--- config.mk ---
export PLATFORM = asap7
export DESIGN_NAME = seqdiv32_16
export DESIGN_NICKNAME = d
export VERILOG_FILES = /design/src/rtl/seqdiv32_16.sv
export SDC_FILE = /design/constraint.sdc
export NUM_CORES = 1
export LEC_CHECK = 0
export BUFFER_PORTS_ARGS = -buffer_cell BUFx4_ASAP7_75t_R
export CAP_MARGIN = 20
export CORE_MARGIN = 1
export CORE_UTILIZATION = 35
export CORNER = WC
export CTS_BUF_LIST = BUFx4_ASAP7_75t_R
export DETAILED_ROUTE_END_ITERATION = 8
export SLEW_MARGIN = 20
export SYNTH_ARGS = -nofsm -noshare
export SYNTH_HDL_FRONTEND = slang
export SYNTH_SLANG_ARGS = --single-unit
--- constraint.sdc ---
# times in ps, capacitances in fF
create_clock -name clk -period 1175 [get_ports clk]
set_input_delay 235 -clock clk [delete_from_list [all_inputs] [get_ports clk]]
set_output_delay 235 -clock clk [all_outputs]
set_load 1 [all_outputs]
--- src/rtl/seqdiv32_16.sv ---
// seqdiv32_16: sequential restoring divider, 32-bit dividend by 16-bit
// divisor, one quotient bit per cycle, MSB first.
//
// Ports:
//   clk, rst            clock, asynchronous active-high reset
//   in_valid/in_ready   operand handshake (N dividend, D divisor)
//   out_valid/out_ready result handshake (Q quotient, Rm remainder,
//                       dz divide-by-zero flag)
//
// Optional macro SEQDIV32_16_OUT_REG_EN adds one result register stage
// between the DONE state and the outputs (all latencies +1 cycle).

module seqdiv32_16 (
    input  logic        clk,
    input  logic        rst,
    input  logic        in_valid,
    output logic        in_ready,
    input  logic [31:0] N,
    input  logic [15:0] D,
    output logic        out_valid,
    input  logic        out_ready,
    output logic [31:0] Q,
    output logic [15:0] Rm,
    output logic        dz
);

    typedef enum logic [1:0] {
        IDLE = 2'd0,
        CALC = 2'd1,
        DONE = 2'd2
    } state_t;

    state_t      state;
    state_t      state_nx;

    // q_r shifts dividend bits out the top and quotient bits in the bottom.
    logic [31:0] q_r;
    logic [15:0] rem_r;
    logic [15:0] d_r;
    logic        dz_r;
    logic [4:0]  cnt;
    // Result-ready flag inside DONE. Set on the edge that finishes the
    // last iteration, or one edge after entering DONE for D=0, so the
    // D=0 result appears one cycle after acceptance.
    logic        vld;
    logic        fire;

    logic [16:0] part;
    logic [16:0] diff;
    logic        qbit;
    logic        last_iter;

    // rem_r < d_r always holds, so part < 2*d_r. A 17-bit wrapped
    // difference then has bit 16 set exactly when the subtract borrows.
    assign part      = {rem_r, q_r[31]};
    assign diff      = part - {1'b0, d_r};
    assign qbit      = ~diff[16];
    assign last_iter = (cnt == 5'd31);

    // State register
    always_ff @(posedge clk or posedge rst) begin
        if (rst) begin
            state <= IDLE;
        end else begin
            state <= state_nx;
        end
    end

    // Next-state logic
    always_comb begin
        state_nx = state;
        case (state)
            IDLE: begin
                if (in_valid) begin
                    state_nx = (D == 16'd0) ? DONE : CALC;
                end
            end
            CALC: begin
                if (last_iter) begin
                    state_nx = DONE;
                end
            end
            DONE: begin
                if (fire) begin
                    state_nx = IDLE;
                end
            end
            default: state_nx = IDLE;
        endcase
    end

    // Output logic
    always_comb begin
        in_ready = 1'b0;
        case (state)
            IDLE:    in_ready = 1'b1;
            default: in_ready = 1'b0;
        endcase
    end

    // Working registers
    always_ff @(posedge clk or posedge rst) begin
        if (rst) begin
            q_r   <= 32'd0;
            rem_r <= 16'd0;
            d_r   <= 16'd0;
            dz_r  <= 1'b0;
            cnt   <= 5'd0;
            vld   <= 1'b0;
        end else begin
            case (state)
                IDLE: begin
                    if (in_valid) begin
                        d_r <= D;
                        cnt <= 5'd0;
                        vld <= 1'b0;
                        if (D == 16'd0) begin
                            q_r   <= 32'hFFFF_FFFF;
                            rem_r <= N[15:0];
                            dz_r  <= 1'b1;
                        end else begin
                            q_r   <= N;
                            rem_r <= 16'd0;
                            dz_r  <= 1'b0;
                        end
                    end
                end
                CALC: begin
                    q_r   <= {q_r[30:0], qbit};
                    rem_r <= qbit ? diff[15:0] : part[15:0];
                    cnt   <= cnt + 5'd1;
                    if (last_iter) begin
                        vld <= 1'b1;
                    end
                end
                DONE: begin
                    vld <= ~fire;
                end
                default: ;
            endcase
        end
    end

`ifdef SEQDIV32_16_OUT_REG_EN
    logic        ov_r;
    logic [31:0] q_o;
    logic [15:0] rm_o;
    logic        dz_o;

    // Capture the result once when it becomes ready; hold until taken.
    always_ff @(posedge clk or posedge rst) begin
        if (rst) begin
            ov_r <= 1'b0;
            q_o  <= 32'd0;
            rm_o <= 16'd0;
            dz_o <= 1'b0;
        end else if (fire) begin
            ov_r <= 1'b0;
        end else if (vld && !ov_r) begin
            ov_r <= 1'b1;
            q_o  <= q_r;
            rm_o <= rem_r;
            dz_o <= dz_r;
        end
    end

    assign fire      = ov_r & out_ready;
    assign out_valid = ov_r;
    assign Q         = q_o;
    assign Rm        = rm_o;
    assign dz        = dz_o;
`else
    assign fire      = vld & out_ready;
    assign out_valid = vld;
    assign Q         = q_r;
    assign Rm        = rem_r;
    assign dz        = dz_r;
`endif

endmodule

### Yosys cells after proc, flatten, opt, wreduce, memory -nomap -nowiden

Index checks and enable logic that the tools add are counted.

| word-level totals | value |
|---|---|
| register bits | 73 |
| latch bits | 0 |
| bits in writable memories | 0 |
| ROM bits | 0 |
| input port bits | 52 |
| output and inout port bits | 51 |
| memories | 0 |

| cells by class | value |
|---|---|
| add/subtract/negate cells | 2 |
| $mul | 0 |
| div/mod/pow operators | 0 |
| $lt $le $gt $ge | 0 |
| equality and inequality tests | 6 |
| shift-type cells | 0 |
| multiplexer cells | 19 |
| bitwise operators | 3 |
| reduce and logical (&&, ||, !) cells | 8 |

Operator list:

| cell | number |
|---|---|
| $mux 32 | 2 |
| $pmux 32 s2 | 1 |
| $mux 16 | 3 |
| $pmux 16 s2 | 1 |
| $sub 17x16->17 | 1 |
| $logic_not 16->1 | 1 |
| $pmux 5 s2 | 1 |
| $mux 2 | 4 |
| $ne 2x2->1 const B | 3 |
| $pmux 2 s3 | 1 |
| $reduce_and 3->1 | 2 |
| $add 5x1->5 const B | 1 |
| $eq 5x5->1 const B | 1 |
| $mux 5 | 1 |
| $mux 1 | 4 |
| $reduce_and 2->1 | 2 |
| $pmux 1 s3 | 1 |
| $reduce_bool 3->1 | 1 |
| $eq 2x1->1 const B | 1 |
| $eq 2x2->1 const B | 1 |
| $logic_not 2->1 | 1 |
| $not 1->1 | 2 |
| $reduce_bool 2->1 | 1 |
| $and 1x1->1 | 1 |

### Logic depth before layout (Yosys ltp)

Gate-level depths: netlist (run 1).

| logic depth | value |
|---|---|
| depth after elaboration | 4 |
| mapped depth | 12 |

### Least setup slack after synthesis (run 1)

No wires, ideal clock.

| timing | value |
|---|---|
| path kind | input to register |
| start | input D[14] |
| end | register rem_r[4] (netlist: Rm[4]) |
| setup time | 34.4 ps |
| arrival time | 613.9 ps |
| setup slack | 526.7 ps |
| stages | 8 |
| path through | OR4x1 > OR5x1 > NOR2x1 > AND2x2 > BUFx2 > AND3x1 > AO21x1 > AO31x2 |

| on the way | value |
|---|---|
| longest elaborated chain between the ends | 4 |

Ends and longest elaborated chain:

| what | line | source |
|---|---|---|
| from (decl) | 19 | `input logic [15:0] D,` |
| $logic_not 16->1 | 117 | `if (D == 16'd0) begin` |
| $mux 16 | 117 |  |
| $mux 16 | 113 | `if (in_valid) begin` |
| $pmux 16 s2 | 111 | `case (state)` |
| to (signal assigned) | 119 | `rem_r <= N[15:0];` |
| to (signal assigned) | 130 | `rem_r <= qbit ? diff[15:0] : part[15:0];` |
| to (decl) | 38 | `logic [15:0] rem_r;` |

No other way between the ends. The select of a mux whose other input is x is not followed.
A chain may end at the register's enable or synchronous reset.

### Final worst setup path (run 1)

| timing | value |
|---|---|
| start | register q_r[31] (netlist: Q[31]) |
| end | register rem_r[12] (netlist: Rm[12]) |

| on the way | value |
|---|---|
| longest elaborated chain between the ends | 3 |

Ends and longest elaborated chain:

| what | line | source |
|---|---|---|
| from (decl) | 37 | `logic [31:0] q_r;` |
| from (signal assigned) | 129 | `q_r <= {q_r[30:0], qbit};` |
| $sub 17x16->17 | 56 | `assign diff = part - {1'b0, d_r};` |
| $mux 16 | 130 |  |
| $pmux 16 s2 | 111 |  |

No other way between the ends.

==> results_dict.tcl, run 1 <==
set metrics [dict create \
    dpl.hpwl_mm 1.49 \
    holdBufCountCts 0 \
    pwr-share-comb 0.633 \
    cts_buffers 9 \
    finalClockSkew_ps 7.64 \
    hold_depth 1 \
    syn_area_sq_um 75.0 \
    grt_pass1_vias 5624 \
    dr.pass1.iters 4 \
    dr_total_vias 6020 \
    fmax_mhz 1430 \
    rr_startpoint "Q[31]$_DFFE_PP0P_" \
    leakagePower_nw 981 \
    synth.distinct_cells 47 \
    die_w_um 16.6 \
    min_period_over_period 0.597 \
    grt_usage 0.0836 \
    cts_sinks 73 \
    holdPathEnd "cnt[4]$_DFFE_PP0P_" \
    crit_path_end_kind "flop" \
    cts_resized 0 \
    gr-usage-m4 0.0322 \
    setup_slack_ps 474 \
    slew_headroom 0.253 \
    grt_use_m2 0.190 \
    place_congestion 0.620 \
    first_iter_violations 214 \
    status "completed" \
    routedWlPerCell_um 2.33 \
    mostFrequentLayoutCell "BUFx4" \
    rr_endpoint "Rm[12]$_DFFE_PP0P_" \
    io_buffers 102 \
    crit_required_ps 1240 \
    layout-drive-gt1-share 0.364 \
    cts_root_buf "BUFx4" \
    fin_area_sq_um 91.6 \
    clock_latency_ps 95 \
    initial_core_util 0.359 \
    report.final.slew_viol_count 0 \
    ys_ff_latch 73 \
    p_seq_frac 0.284 \
    rrSetupSlack_ps 474 \
    ir_drop_v 0.00111 \
    power.internal_w 0.000258 \
    cp.arrival_ps 766 \
    ys_warn_count 1 \
    path_clk_slew_ps 40 \
    ys.flop_type "DFFASRHQNx1" \
    drv_cap 0 \
    antenna_cells 0 \
    grt_start_max_net_pins 47 \
    core_sq_um 209 \
    cts_buffer_depth 2 \
    cts_tree "built" \
    area_growth_pct 22.3 \
    dp_worst_setup_slack_ps 341 \
    nFillCells 1106 \
    detailed_place.area_sq_um 89.5 \
    die_h_um 16.6 \
    wl_mm 1.95 \
    worst-r2r-cell-count 9 \
    power_density_mw_per_mm2 4840 \
    critPathMaxFanout 14 \
    fp-row-count 53 \
    post-cts-setup-buffers 0 \
    use_m3 0.164 \
    synthCells 567 \
    pwr-share-clk 0.083 \
    whs_ps 86.3 \
    report.final.hold_viol_count 0 \
    rsz0062_at_grt "false" \
    period_needed_ps 701 \
    yosysSeqAreaShare 0.369 \
    crit_type "reg2reg" \
    grt_pass1_wl_mm 2.99 \
    async_reset_ff_frac 1.00 \
    worst_pin_slew_ps 239 \
    ant_nets 0 \
    h-tree-depth 3 \
    vias_per_cell 7.20 \
    start_kind "flop" \
    swShare 0.416 \
    hold_class "reg2reg" \
    final_cell_mix "BUFx4, INVx1, DFFASRHQNx1, TIEHIx1, AO21x1" \
    fin_setup_tns_ps 0 \
    drc 0 \
    grt.busiest_layer "M2" \
    syn_avg_cell_area_sq_um 0.132 \
    nets 778 \
    p_switching_w 0.000184 \
    grt_overflow 0 \
    dieArea_sq_um 277 \
    setup_viol 0 \
    min_from "cnt[4]$_DFFE_PP0P_" \
    pin_count 103 \
]
[cell type report]
type,count,area (sq um),area share
timing repair buffer,112,11.9,0.129
tie,73,3.19,0.0348
tap,106,3.09,0.0337
multi-input combinational,362,39.6,0.432
inverter,94,4.49,0.0490
sequential,73,27.7,0.302
clock inverter,7,0.860,0.00939
clock buffer,9,0.919,0.0100
[synthesized netlist by cell type, types with 17 or more instances]
cell type | number | area [sq um]
INVx1 | 81 | 3.54
DFFASRHQNx1 | 73 | 27.7
AO21x1 | 57 | 4.99
AND3x1 | 38 | 3.32
BUFx2 | 29 | 2.11
NAND2x1 | 28 | 2.45
OR3x1 | 28 | 2.45
OA21x2 | 25 | 2.55
AND2x2 | 21 | 1.84
NOR2x1 | 19 | 1.66
OA211x2 | 17 | 1.98
XNOR2x2 | 17 | 2.73
[routing by layer]
metal / wire length, um / vias up
M1: - / 2204
M2: 737 / 3343
M3: 940 / 410
M4: 213 / 63
M5: 60 / 0
M6: 0 / 0
M7: 0 / -
[cell families (layout without fill, tap and decap cells)]
| kind of cell | Yosys count | in the layout | synth area share |
|---|---|---|---|
| buffers and inverters | 131 | 222 | 0.103 |
| flip-flops | 73 | 73 | 0.369 |
| AO/OA/AOI/OAI | 173 | 173 | 0.269 |
| XOR/XNOR | 29 | 29 | 0.0636 |
| adder cells (fa/ha/maj) | 5 | 5 | 0.00973 |
| other | 1 | 73 | 0.000584 |
| AND/OR/NAND/NOR | 155 | 155 | 0.185 |
[worst max path at each step]
stage	depth (start not counted)	startpoint	slack (ps)	end
floorplan	8	D[14]	527	Rm[4]$_DFFE_PP0P_
global placement	9	D[14]	344	Rm[6]$_DFFE_PP0P_
detailed placement	9	D[14]	341	Rm[6]$_DFFE_PP0P_
CTS	9	D[14]	441	Rm[6]$_DFFE_PP0P_
global route	9	Q[31]$_DFFE_PP0P_	455	Rm[12]$_DFFE_PP0P_
finish	9	Q[31]$_DFFE_PP0P_	474	Rm[12]$_DFFE_PP0P_
[per-stage QoR]
stage	power, W	utilization	instances
final	0.000443	0.439	836
after global routing	0.000461	0.439	836
after CTS	0.000444	0.438	834
after detailed placement	0.000407	0.429	818
after global placement	0.000401	0.425	814
after floorplan	0.000347	-	639
[worst max-delay path, stage by stage, from the launching register on]
cell and delay (ps):
DFFASRHQNx1 118, AND2x2 52, FAx1 48, MAJx2 52
MAJx2 42, AO21x1 69, AOI21x1 65, XNOR2x1 100
AND5x1 91, OR3x2 31
[power by group through the flow]
| stage | Clock [W] | Combinational (W) | Sequential (W) |
|---|---|---|---|
| global placement | 0 | 0.000274 | 0.000127 |
| CTS | 0.0000377 | 0.000281 | 0.000126 |
| finish | 0.0000370 | 0.000281 | 0.000126 |
| global route | 0.0000394 | 0.000293 | 0.000128 |
| floorplan | 0 | 0.000227 | 0.000119 |
| detailed placement | 0 | 0.000280 | 0.000127 |
[flip-flops by register name, indices dropped and copies added (netlist names)]
name	cells
dz	1
out_valid	1
Rm	16
Q	32
d_r	16
state	2
cnt	5
(Power assumes the default switching activity.)
==> run 2: changes to the inputs <==
Clock period 1175 ps to 705 ps, I/O delays scaled along.
==> results_dict.tcl, run 2 (synthesis results as in run 1) <==
set metrics [dict create \
    ant_nets 0 \
    dpl.hpwl_mm 1.46 \
    rsz0062_at_grt "false" \
    vias_per_cell 7.33 \
    io_buffers 102 \
    antenna_cells 0 \
    grt.busiest_layer "M2" \
    dieArea_sq_um 277 \
    cts_resized 0 \
    start_kind "flop" \
    min_from "D[10]" \
    place_congestion 0.594 \
    use_m3 0.167 \
    slew_headroom 0.267 \
    first_iter_violations 155 \
    pin_count 103 \
    holdPathEnd "d_r[10]$_DFFE_PP0P_" \
    dp.cells 816 \
    grt_start_max_net_pins 57 \
    wl_m2_um 724 \
    cpMaxStageDelayCell "DFFASRHQNx1" \
    dr_wl_m3_um 937 \
    cp_slowest_stage_delay_ps 109 \
    leakagePower_nw 956 \
    cp_common_cell "MAJx2" \
    cts_buffer_depth 2 \
    grt_pass1_wl_mm 2.99 \
    critPathMaxFanout 14 \
    drv_cap 0 \
    clock_latency_ps 93 \
    cp.arrival_ps 721 \
    routedWlPerCell_um 2.34 \
    largest_reg_flops 32 \
    grt_overflow 0 \
    power_density_mw_per_mm2 8100 \
    finalNonFillerCells 833 \
    cts_root_buf "BUFx4" \
    crit_path_end_kind "flop" \
    die_w_um 16.6 \
    hold_depth 2 \
    period_needed_ps 658 \
    nFillCells 1113 \
    grt_pass1_vias 5577 \
    path_clk_slew_ps 36 \
    rrSetupSlack_ps 47 \
    crit_type "reg2reg" \
    whs_ps 88.9 \
    finalClockSkew_ps 6.41 \
    rr_startpoint "Q[31]$_DFFE_PP0P_" \
    dr_total_vias 6102 \
    cts_tree "built" \
    fin_setup_tns_ps 0 \
    setup_slack_ps 47.4 \
    nets 776 \
    worst-r2r-cell-count 9 \
    gr-usage-m4 0.0296 \
    holdBufCountCts 0 \
    cts_buffers 9 \
    area_growth_pct 21.0 \
    post-cts-setup-buffers 0 \
    min_period_over_period 0.933 \
    ir_drop_v 0.00163 \
    wl_mm 1.95 \
    cts_sinks 73 \
    core_sq_um 209 \
    h-tree-depth 3 \
    die_h_um 16.6 \
    dr.pass1.iters 4 \
    wl_m4_um 224 \
    worst_pin_slew_ps 234 \
    initial_core_util 0.359 \
    mostFrequentLayoutCell "BUFx4" \
    layout-drive-gt1-share 0.362 \
    rr_endpoint "Rm[12]$_DFFE_PP0P_" \
    crit_required_ps 769 \
    status "completed" \
    fp-row-count 53 \
    report.final.hold_viol_count 0 \
    grt_use_m2 0.191 \
    hold_class "in2reg" \
    grt_usage 0.0840 \
    dp_worst_setup_slack_ps 63.3 \
    fmax_mhz 1520 \
    cp_cell_sequence "AND2x2 > FAx1 > MAJx2 > MAJx2 > AO21x1 > AOI21x1 > XNOR2x1 > AND5x1 > OR3x2" \
    final_cell_mix "BUFx4, INVx1, DFFASRHQNx1, TIEHIx1, AO21x1" \
    report.final.slew_viol_count 0 \
    drc 0 \
    setup_viol 0 \
]
-- run 2: power breakdown --
group / total, W / switching, W / internal (W)
clock: 0.0000556 / 0.0000349 / 0.0000208
combinational: 0.000468 / 0.000218 / 0.000249
sequential: 0.000210 / 0.0000514 / 0.000159
-- run 2: area by class of cell --
class	instances	area, sq um	share of cell area
multi-input cells	362	39.6	0.436
clock buffers	9	0.919	0.0101
well taps	106	3.09	0.0341
repair buffers	110	11.3	0.125
tie cells	73	3.19	0.0352
clock inverters	6	0.452	0.00498
inverters	94	4.51	0.0497
flip-flops and latches	73	27.7	0.305
-- run 2: metal layers --
layer / vias up / share of wire
M7: - / 0
M6: 0 / 0
M5: 0 / 0.033
M4: 60 / 0.11
M3: 414 / 0.48
M2: 3426 / 0.37
M1: 2202 / -
-- run 2: critical path, delay by kind of cell, from the launching register on --
kind	cells	cell delay, ps
flip-flops	1	109
AND/OR/NAND/NOR	3	161
adder cells (fa/ha/maj)	3	142
AO/OA/AOI/OAI	2	120
XOR/XNOR	1	93
-- run 2: how the worst max path moves through the flow --
stage	depth (start not counted)	to	start	slack [ps]
6_report	9	Rm[12]$_DFFE_PP0P_	Q[31]$_DFFE_PP0P_	47
3_5_place_dp	9	Rm[12]$_DFFE_PP0P_	Q[31]$_DFFE_PP0P_	63
5_1_grt	9	Rm[12]$_DFFE_PP0P_	Q[31]$_DFFE_PP0P_	28
2_1_floorplan	12	Rm[0]$_DFFE_PP0P_	d_r[0]$_DFFE_PP0P_	132
4_1_cts	9	Rm[12]$_DFFE_PP0P_	Q[31]$_DFFE_PP0P_	54
3_3_place_gp	9	Rm[12]$_DFFE_PP0P_	Q[31]$_DFFE_PP0P_	72
-- run 2: through the flow --
step                      total power, W  instance area (sq um)  utilization
after detailed placement        0.000674                   88.9        0.426
after floorplan                 0.000577                   78.1            -
after global placement          0.000672                   88.9        0.426
after CTS                       0.000731                   90.3        0.433
final                           0.000734                   90.7        0.435
after global routing            0.000763                   90.7        0.435
